$ cat src/rtl/matrix_mem_loader.sv
// Host loader/drainer for the matrix processor data memory.
// Loads operands, runs the processor, then streams results back.
module matrix_mem_loader #(
  parameter int ADDR_W    = 16,
  parameter int LOAD_BASE = 0,
  parameter int LOAD_LEN  = 18,
  parameter int RES_BASE  = 18,
  parameter int RES_LEN   = 9
) (
  input  logic              clock,
  input  logic              rst,
  input  logic [7:0]        in_data,
  input  logic              in_valid,
  output logic              in_ready,
  output logic [7:0]        out_data,
  output logic              out_valid,
  input  logic              out_ready,
  output logic [ADDR_W-1:0] dm_addr,
  output logic [7:0]        dm_wdata,
  output logic              dm_we,
  output logic              dm_re,
  input  logic [7:0]        dm_rdata,
  output logic              proc_run,
  input  logic              end_process,
  output logic              done
);

  localparam int MAX_LEN = (LOAD_LEN > RES_LEN) ? LOAD_LEN : RES_LEN;
  localparam int CNT_W   = (MAX_LEN > 1) ? $clog2(MAX_LEN) : 1;

  typedef enum logic [2:0] {
    S_LOAD,
    S_RUN,
    S_RD,
    S_CAP,
    S_OUT
  } state_t;

  state_t           state;
  state_t           state_nx;
  logic [CNT_W-1:0] cnt;
  logic [CNT_W-1:0] cnt_nx;
  logic             done_nx;
  // Holds off in_ready until the first edge after reset release
  logic             armed;

  always_ff @(posedge clock or negedge rst) begin
    if (!rst) begin
      state    <= S_LOAD;
      cnt      <= '0;
      armed    <= 1'b0;
      done     <= 1'b0;
      out_data <= 8'h00;
    end else begin
      state <= state_nx;
      cnt   <= cnt_nx;
      armed <= 1'b1;
      done  <= done_nx;
      if (state == S_CAP) begin
        out_data <= dm_rdata;
      end
    end
  end

  always_comb begin
    state_nx  = state;
    cnt_nx    = cnt;
    done_nx   = 1'b0;
    in_ready  = 1'b0;
    out_valid = 1'b0;
    proc_run  = 1'b0;
    dm_addr   = '0;
    dm_wdata  = 8'h00;
    dm_we     = 1'b0;
    dm_re     = 1'b0;
    unique case (state)
      S_LOAD: begin
        in_ready = armed;
        if (in_valid && armed) begin
          dm_we    = 1'b1;
          dm_addr  = ADDR_W'(LOAD_BASE) + ADDR_W'(cnt);
          dm_wdata = in_data;
          if (cnt == CNT_W'(LOAD_LEN - 1)) begin
            cnt_nx   = '0;
            state_nx = S_RUN;
          end else begin
            cnt_nx = cnt + 1'b1;
          end
        end
      end
      S_RUN: begin
        proc_run = 1'b1;
        if (end_process) begin
          state_nx = S_RD;
        end
      end
      S_RD: begin
        dm_re    = 1'b1;
        dm_addr  = ADDR_W'(RES_BASE) + ADDR_W'(cnt);
        state_nx = S_CAP;
      end
      S_CAP: begin
        state_nx = S_OUT;
      end
      S_OUT: begin
        out_valid = 1'b1;
        if (out_ready) begin
          if (cnt == CNT_W'(RES_LEN - 1)) begin
            cnt_nx   = '0;
            done_nx  = 1'b1;
            state_nx = S_LOAD;
          end else begin
            cnt_nx   = cnt + 1'b1;
            state_nx = S_RD;
          end
        end
      end
      default: begin
        state_nx = S_LOAD;
        cnt_nx   = '0;
      end
    endcase
  end

endmodule
$ cat config.mk
export PLATFORM = asap7
export DESIGN_NAME = matrix_mem_loader
export DESIGN_NICKNAME = d
export VERILOG_FILES = /design/src/rtl/matrix_mem_loader.sv
export SDC_FILE = /design/constraint.sdc
export NUM_CORES = 1
export LEC_CHECK = 0
export ABC_AREA = 1
export BUFFER_PORTS_ARGS = -buffer_cell BUFx2_ASAP7_75t_R
export CORE_MARGIN = 2
export CORE_UTILIZATION = 44
export CORNER = WC
export CTS_BUF_LIST = BUFx16f_ASAP7_75t_R
export CTS_CLUSTER_SIZE = 24
export DETAILED_ROUTE_END_ITERATION = 7
export GPL_ROUTABILITY_DRIVEN = 0
export PLACE_DENSITY = 0.73
export REMOVE_ABC_BUFFERS = 1
export SYNTH_ARGS = -nofsm -noshare
export SYNTH_HDL_FRONTEND = slang
export SYNTH_SLANG_ARGS = --single-unit
$ cat constraint.sdc
# times in ps, capacitances in fF
create_clock -name clock -period 1160 [get_ports clock]
set_input_delay 290 -clock clock [delete_from_list [all_inputs] [get_ports clock]]
set_output_delay 290 -clock clock [all_outputs]
set_load 5 [all_outputs]
==> out/qor.csv, run 1 <==
metric,value,unit
synthesized instance count,160,
synth unique cells,23,
Final ANT Viol Nets,0,
"Setup violations, final",0,
worst setup path endpoint,dm_addr[2],
remaining global-route overflow,0,
Critical-path top delay cell,NOR2x1,
hold-fix buffer count after cts,0,
depth of the most critical reg-to-reg path,5,
crit path DAT,518,ps
drt first pass iters,2,
Yosys top cell area share,35.08,%
overall routed net length,418,um
VDD IR max,0.6711,mV
CTS sink cnt,18,
M3 Resource Use GR,7.072,%
Crit path largest cell delay,66,ps
Critical Path RT,870,ps
synthesized area,19.45,sq um
DR vias/cell,5.207,
actual slew at the worst max-slew pin,130.9,ps
DR WL/cell,1.542,um
vias in the first global route,1302,
run status,"finished, final reports clean",
Rel. slew slack,59.09,%
Leakage,294.1,nW
Max Buffers Root-to-Sink,2,
die width,10.65,um
Worst-path clk slew,14,ps
worst-path maximum fanout,14,
RSZ-0062 raised after global routing,no,
Die Ht,10.65,um
Remaining DRCs,0,
worst path bufs/invs,2,
Site Rows,24,
Final min period,808.1,ps
grt M4 use,2.436,%
critical path capture point type,output port,
clk_skew,1.750,ps
critical path's top delay family,simple AND/OR/NAND/NOR gates,
CTS tree,done,
power per cell area,2476,nW/um^2
end of the worst register-to-register path,cnt[1],
area of the multi-input gates,10.07,sq um
number of diodes,0,
initial drt markers,25,
setup bufs post-CTS,0,
Hold WC Path Type,flip-flop to flip-flop,
final hold violation count,0,
GR Util M2,10.96,%
syn avg cell area,0.1216,sq um
Hold WS,114.1,ps
port bufs,48,
Crit. Startpoint,in_valid,
CORE AREA,42.69,sq um
critical path type,primary input to output port,
yosys warns,1,
Area Overhead vs Synth,29.68,%
max-cap violation count,0,
"top cells by area, synth","DFFASRHQNx1 35%, OAI21x1 9.0%, NAND2x1 7.2%, NOR2x1 7.2%, AND2x2 6.3%",
"Primary FF master, synth",DFFASRHQNx1,
setup tns final,0,ps
most common cell in the netlist,INVx1,
WP depth,5,
die area,113.4,sq um
"FF+latch count, synth",18,
I/O pin count,59,
Total GRT Usage,4.557,%
DP Wirelength,364,um
Root Buffer,BUFx16f,
Commonest cells post-synth,"26 x INVx1, 18 x DFFASRHQNx1, 16 x NAND2x1, 16 x NOR2x1, 15 x OAI21x1",
Max Freq,1237,MHz
via count,1411,
Starting Density,45.56,%
FF-to-FF setup slack,771,ps
ratio of cells with drive above 1 in the final layout,34.53,%
largest net degree at the start of global routing,19,
"Critical Path, Cell by Cell",BUFx2 > NAND2x1 > NOR2x1 > AO22x1 > BUFx2,
register area,6.823,sq um
FF-to-FF Start,state[1],
Nets,245,
fin crit share,69.67,%
Final Core Density,59.08,%
first-pass GRT wire length,664,um
FILL cells,261,
GRT busiest layer,M2,
H-tree depth,1,
Setup crit start kind,primary input,
Max Slew Vio Count,0,
Num CTS Buffers,3,
PostCTS Resize Cnt,0,
Critical Path Most Common Cell,BUFx2,
"Async S/R FF share, synth",100.0,%
post-synth top area cell,DFFASRHQNx1,
worst-skew pair later-pin latency,49,ps
sequential area share after synthesis,35.08,%
power by group:
part / switching [W] / internal [W]
Sequential: 0.00000427 / 0.0000131
Combinational: 0.0000153 / 0.00000988
Clock: 0.00000545 / 0.0000141
Total: 0.0000250 / 0.0000371
stage by stage:
stage          total power [W]  worst slack (ps)  cells  instance area [sq um]
6_report            0.00006245             351.9    271                  25.22
5_1_grt             0.00006492             341.3    271                  25.22
4_1_cts             0.00006286             349.6    271                  25.22
3_5_place_dp        0.00004302             351.0    267                  24.20
3_3_place_gp        0.00004290             350.9    267                  24.20
2_1_floorplan       0.00003791             374.9    171                  19.30
worst register-to-register path: stages (launching register included):
cell         delay, ps
DFFASRHQNx1        127
NAND2x2             49
NOR2x2              43
AOI22x1             68
NAND2x2             39
OAI21x1             29
final cells by class:
cell class	count	area share [%]
multi-input combinational	98	39.94
clock inverter	1	0.2312
tap	48	5.549
sequential	18	27.05
inverter	26	4.509
timing repair buffer	48	13.87
tie	29	5.029
clock buffer	3	3.815
registers in the layout, indices dropped and copies added, names as in the netlist:
register,flops
out_data,8
cnt,5
state,3
armed,1
done,1
per-layer routing:
layer | routed length (um) | vias to the layer above
M7 | 0 | -
M6 | 0 | 0
M5 | 26 | 0
M4 | 64 | 21
M3 | 152 | 92
M2 | 175 | 718
M1 | - | 580
cells by family after synthesis:
| family | after synthesis | synth area share [%] |
|---|---|---|
| AOI/OAI and AO/OA | 34 | 18.52 |
| xor gates and xnor gates | 2 | 1.649 |
| buffers and inverters | 42 | 12.67 |
| DFF | 18 | 35.08 |
| other | 2 | 0.4498 |
| and+or+nand+nor | 62 | 31.63 |
cells in the final DEF (no fill, tap or decap), types with 4 or more instances in the layout:
master / netlist / final
NAND3x1: 4 / 4
BUFx2: 13 / 48
AO21x1: 13 / 13
NAND2x1: 16 / 16
DFFASRHQNx1: 18 / 18
NOR2x1: 16 / 16
AND2x2: 14 / 14
INVx1: 26 / 26
OAI21x1: 15 / 15
TIEHIx1: 1 / 19
TIELOx1: 1 / 10
worst min-delay path by stage:
stage	cells after the start	startpoint	end	slack (ps)
floorplan	2	out_data[0]	out_data[0]	110
global placement	2	out_data[0]	out_data[0]	113
detailed placement	2	out_data[1]	out_data[1]	114
CTS	2	out_data[1]	out_data[1]	114
global route	2	out_data[1]	out_data[1]	119
finish	2	out_data[6]	out_data[6]	114
Power figures use the tool's default switching activity.
==> run 2: changes to the inputs <==
==> constraint.sdc (replaced) <==
# times in ps, capacitances in fF
create_clock -name clock -period 775 [get_ports clock]
set_input_delay 193.75 -clock clock [delete_from_list [all_inputs] [get_ports clock]]
set_output_delay 193.75 -clock clock [all_outputs]
set_load 5 [all_outputs]
==> run 2 against run 1 <==
Non-clock buffer count unchanged. Critical path depth up 1. Sequential share of layout area unchanged. Utilization unchanged. Critical path type is now flip-flop to output port. Total power up 49%. Combinational power up 49%. Clock skew up 0.12 ps. Via count down 1.3%. Critical endpoint unchanged.
==> out/qor.csv, run 2 (synthesis gave the netlist of run 1 again) <==
metric,value,unit,change
die width,10.65,um,unchanged
max-cap violation count,0,,unchanged
Sequential Power Share,27.8,%,about the same
crit path DAT,453,ps,-66 ps
Max Buffers Root-to-Sink,2,,unchanged
DR WL/cell,1.542,um,unchanged
remaining global-route overflow,0,,unchanged
Leakage,294.1,nW,unchanged
CTS tree,done,,
"most common cell after layout, fill and taps aside",BUFx2,,
Total GRT Usage,4.501,%,-0.056 points
DP Wirelength,361,um,-0.82%
via count,1393,,-1.3%
Hold WC Path Type,flip-flop to flip-flop,,
"Setup violations, final",0,,unchanged
CTS sink cnt,18,,unchanged
Clock power frac,31.6,%,+0.2 points
Top Registers,"out_data (8), cnt (5), state (3)",,
Die Ht,10.65,um,unchanged
port bufs,48,,unchanged
setup tns final,0,ps,unchanged
Critical-path top delay cell,DFFASRHQNx1,,
Nets,245,,unchanged
"leading cell types in the layout, fill and taps excluded","48 x BUFx2, 26 x INVx1, 19 x TIEHIx1",,
setup bufs post-CTS,0,,unchanged
Site Rows,24,,unchanged
actual slew at the worst max-slew pin,133.0,ps,+2.086 ps
number of diodes,0,,unchanged
vias in the first global route,1304,,+0.15%
power per cell area,3698,nW/um^2,+49%
FILL cells,251,,-3.8%
Max Slew Vio Count,0,,unchanged
Setup crit start kind,flip-flop,,
Starting Density,45.56,%,unchanged
critical path capture point type,output port,,
PostCTS Resize Cnt,0,,unchanged
CORE AREA,42.69,sq um,unchanged
overall routed net length,418,um,unchanged
die area,113.4,sq um,unchanged
Crit path largest cell delay,127,ps,+61 ps
first-pass GRT wire length,660,um,-0.60%
area of the multi-input gates,10.07,sq um,unchanged
DR vias/cell,5.140,,-1.3%
clk_skew,1.865,ps,+0.1151 ps
Final min period,646.3,ps,
VDD IR max,0.9248,mV,+38%
register area,6.823,sq um,unchanged
Net Sw Frac,40.11,%,about the same
largest net degree at the start of global routing,19,,unchanged
Critical Path RT,581,ps,-289 ps
Reg with most FFs,out_data,,
final hold violation count,0,,unchanged
max FFs per register,8,,unchanged
run status,"finished, final reports clean",,
Max Freq,1547,MHz,
Post-DP Area,24.20,sq um,unchanged
RSZ-0062 raised after global routing,no,,
critical path type,flip-flop to output port,,
Remaining DRCs,0,,unchanged
Root Buffer,BUFx16f,,
Num CTS Buffers,3,,unchanged
critical path's top delay family,flip-flops,,
Area Overhead vs Synth,29.68,%,unchanged
fin crit share,83.39,%,
Worst-path clk slew,14,ps,about the same
H-tree depth,1,,unchanged
Sw Pwr,0.00003742,W,+49%
initial drt markers,9,,-64%
Internal,0.00005557,W,+50%
worst path bufs/invs,3,,+1
worst-path maximum fanout,14,,unchanged
combinational share of power,40.6,%,about the same
drt first pass iters,2,,unchanged
cell area after layout,25.22,sq um,unchanged
Rel. slew slack,58.44,%,-0.65 points
I/O pin count,59,,unchanged
worst-skew pair later-pin latency,49,ps,about the same
ratio of cells with drive above 1 in the final layout,34.53,%,unchanged
Critical Path Most Common Cell,INVx1,,
"Critical Path, Cell by Cell",INVx1 > NOR2x2 > INVx1 > NOR2x1 > AO22x1 > BUFx2,,
hold-fix buffer count after cts,0,,unchanged
Final ANT Viol Nets,0,,unchanged
-- run 2: cell counts in the layout (fill, tap and decap cells not counted) --
Identical to the previous run, type by type.
-- run 2: layout make-up --
type	count	area share (%)
Tie cell	29	5.029
Clock inverter	1	0.2312
Timing Repair Buffer	48	13.87
Sequential cell	18	27.05
Multi-Input combinational cell	98	39.94
Clock buffer	3	3.815
Tap cell	48	5.549
Inverter	26	4.509
-- run 2: power groups by stage --
stage / registers (W) / logic [W] / clock network (W)
after floorplan: 0.0000254 / 0.0000312 / 0
after global placement: 0.0000262 / 0.0000379 / 0
after detailed placement: 0.0000262 / 0.0000380 / 0
after CTS: 0.0000259 / 0.0000381 / 0.0000297
after global routing: 0.0000264 / 0.0000399 / 0.0000302
final: 0.0000259 / 0.0000379 / 0.0000295
-- run 2: routing by layer --
| layer | GRT usage (%) | vias to the layer above | routed length (um) |
|---|---|---|---|
| M1 | - | 580 | - |
| M2 | 10.90 | 708 | 180 |
| M3 | 7.182 | 85 | 156 |
| M4 | 2.328 | 20 | 56 |
| M5 | 1.806 | 0 | 23 |
| M6 | 0 | 0 | 0 |
| M7 | 0 | - | 0 |
-- run 2: metrics by stage --
step | setup slack (ps) | instances | util (%) | total power, W | hold WS, ps
after floorplan | 182.4 | 171 | - | 0.00005665 | 109.8
after global placement | 158.4 | 267 | 56.69 | 0.00006408 | 113.1
after detailed placement | 157.4 | 267 | 56.69 | 0.00006422 | 113.7
after CTS | 127.0 | 271 | 59.08 | 0.00009372 | 114.3
after global routing | 110.4 | 271 | 59.08 | 0.00009656 | 119.2
final | 128.7 | 271 | 59.08 | 0.00009328 | 114.4
-- run 2: final timing paths --
path / startpoint / to / slack, ps / depth (start not counted)
min: out_data[4] / out_data[4] / 114 / 2
max: state[1] / dm_addr[2] / 129 / 6
max in group asynchronous: rst / cnt[3] / 587 / 1
min reg2reg: out_data[4] / out_data[4] / 114 / 2
min in group asynchronous: rst / out_data[6] / 160 / 1
max reg2reg: state[1] / cnt[1] / 387 / 5
-- run 2: worst reg2reg max path: cells and delay by family, from the launching register on --
kind	cells	stage delay [ps]
compound gates	2	95
flops	1	127
simple gates	3	132
==> run 3: changes to the inputs <==
--- a/config.mk
+++ b/config.mk
@@ -14,7 +14,7 @@
 export CTS_CLUSTER_SIZE = 24
 export DETAILED_ROUTE_END_ITERATION = 7
 export GPL_ROUTABILITY_DRIVEN = 0
-export PLACE_DENSITY = 0.73
+export PLACE_DENSITY = 0.76
 export REMOVE_ABC_BUFFERS = 1
 export SYNTH_ARGS = -nofsm -noshare
 export SYNTH_HDL_FRONTEND = slang
==> constraint.sdc (replaced) <==
# times in ps, capacitances in fF
create_clock -name clock -period 590 [get_ports clock]
set_input_delay 147.5 -clock clock [delete_from_list [all_inputs] [get_ports clock]]
set_output_delay 147.5 -clock clock [all_outputs]
set_load 5 [all_outputs]
==> run 3 against run 2 <==
Sequential power is 31% higher. Sequential share of layout area is 0.23 points lower. Final cell count is 1.1% higher. Register-to-register slack worse by 190 ps. Utilization is 0.51 points higher. Critical path depth stayed put. Largest cell class unchanged. Largest power group unchanged.
==> out/qor.csv, run 3 (synthesis gave the netlist of run 1 again) <==
metric,value,unit,change
critical path type,flip-flop to output port,,
"leading cell types in the layout, fill and taps excluded","51 x BUFx2, 26 x INVx1, 19 x TIEHIx1",,
Leakage,298.7,nW,+1.6%
run status,"finished, final reports clean",,
Final ANT Viol Nets,0,,unchanged
grt M4 use,1.254,%,-1.1 points
initial drt markers,22,,+13
VDD IR max,1.254,mV,+36%
CORE AREA,42.69,sq um,unchanged
Num CTS Buffers,3,,unchanged
FILL cells,264,,+5.2%
Area Overhead vs Synth,30.81,%,
Critical Path RT,443,ps,-139 ps
I/O pin count,59,,unchanged
Rel. slew slack,58.60,%,+0.16 points
"Setup violations, final",0,,unchanged
overall routed net length,423,um,+1.2%
Hold WS,113.9,ps,-0.4770 ps
max FFs per register,8,,unchanged
register area,6.823,sq um,unchanged
GRT busiest layer,M3,,
DP Wirelength,367.8,um,+1.9%
drt first pass iters,2,,unchanged
worst-path maximum fanout,14,,unchanged
critical path capture point type,output port,,
CTS tree,done,,
Max Slew Vio Count,0,,unchanged
DR WL/cell,1.544,um,about the same
final hold violation count,0,,unchanged
clk_skew,2.046,ps,+0.1811 ps
Top Registers,"out_data (8), cnt (5), state (3)",,
Hold WC Path Type,primary input to asynchronous set/reset pin,,
Setup crit start kind,flip-flop,,
Site Rows,24,,unchanged
via count,1446,,+3.8%
Reg with most FFs,out_data,,
RSZ-0062 raised after global routing,no,,
Starting Density,45.56,%,unchanged
setup tns final,0,ps,unchanged
actual slew at the worst max-slew pin,132.5,ps,-0.5055 ps
first-pass GRT wire length,660,um,unchanged
power per cell area,4819,nW/um^2,+30%
GR Util M2,8.877,%,-2.0 points
worst-skew pair later-pin latency,50,ps,about the same
number of diodes,0,,unchanged
area of the multi-input gates,10.07,sq um,unchanged
die area,113.4,sq um,unchanged
"most common cell after layout, fill and taps aside",BUFx2,,
Final min period,565.8,ps,
Max Freq,1767,MHz,
Nets,248,,+1.2%
M3 Resource Use GR,9.211,%,+2.0 points
ratio of cells with drive above 1 in the final layout,35.40,%,+0.87 points
remaining global-route overflow,0,,unchanged
Max Buffers Root-to-Sink,2,,unchanged
Worst-path clk slew,14,ps,about the same
fin crit share,95.90,%,
port bufs,48,,unchanged
max-cap violation count,0,,unchanged
vias in the first global route,1366,,+4.8%
crit path DAT,418,ps,-34 ps
largest net degree at the start of global routing,19,,unchanged
die width,10.65,um,unchanged
Total GRT Usage,4.564,%,+0.063 points
CTS sink cnt,18,,unchanged
Remaining DRCs,0,,unchanged
Root Buffer,BUFx16f,,
Die Ht,10.65,um,unchanged
DR vias/cell,5.277,,+2.7%
H-tree depth,1,,unchanged
==> run 3: changes by cell type in the layout (fill, tap and decap cells not counted) <==
cell and delta:
BUFx2 +3
==> run 3: worst max-delay path: stages (launching register included) <==
cell and delay [ps]:
DFFASRHQNx1 109, NAND2x2 40, NOR2x2 33, INVx1 24, NOR2x1 55, AO22x1 62
BUFx2 43
==> run 3: through the flow <==
step	worst slack [ps]	power, W	area, sq um	std cells	util (%)
2_1_floorplan	48.66	0.00007434	19.30	171	-
3_3_place_gp	65.43	0.00008389	24.35	269	57.04
3_5_place_dp	58.25	0.00008425	24.35	269	57.04
4_1_cts	0.3950	0.0001233	25.37	273	59.43
5_1_grt	4.354	0.0001275	25.44	274	59.60
6_report	24.20	0.0001226	25.44	274	59.60
==> run 3: worst paths after layout <==
path	startpoint	endpoint	slack, ps	cells past startpoint
min in group clock	out_data[4]	out_data[4]	114	2
min	rst	out_data[7]	114	1
min reg2reg	out_data[4]	out_data[4]	114	2
max reg2reg	state[0]	cnt[1]	201	6
max	state[0]	dm_addr[2]	24	6
max in group asynchronous	rst	out_data[5]	448	1
==> run 3: area by class of cell <==
| class | instances | area share (%) |
|---|---|---|
| tie cells | 29 | 4.986 |
| repair buffers | 51 | 14.61 |
| multi-input cells | 98 | 39.60 |
| flip-flops and latches | 18 | 26.82 |
| inverters | 26 | 4.470 |
| well taps | 48 | 5.501 |
| clock buffers | 3 | 3.782 |
| clock inverters | 1 | 0.2292 |
==> run 3: what timing repair did <==
item | 4_1_cts | 5_1_grt
setup buffers | 0 | 1
setup endpoints to repair | 0 | 13
resized for setup | 0 | 0
hold buffers | 0 | 0
==> run 3: report_power, final <==
| group | total [W] | switching [W] | internal (W) |
|---|---|---|---|
| clock | 0.0000389 | 0.0000111 | 0.0000278 |
| combinational | 0.0000498 | 0.0000301 | 0.0000195 |
| sequential | 0.0000339 | 0.00000813 | 0.0000258 |
==> run 3: layer usage <==
layer,vias up,routed length (um),part of all wire (%)
M1,586,-,-
M2,729,144,34
M3,80,207,49
M4,49,26,6.1
M5,2,44,10
M6,0,0,0
M7,-,0,0
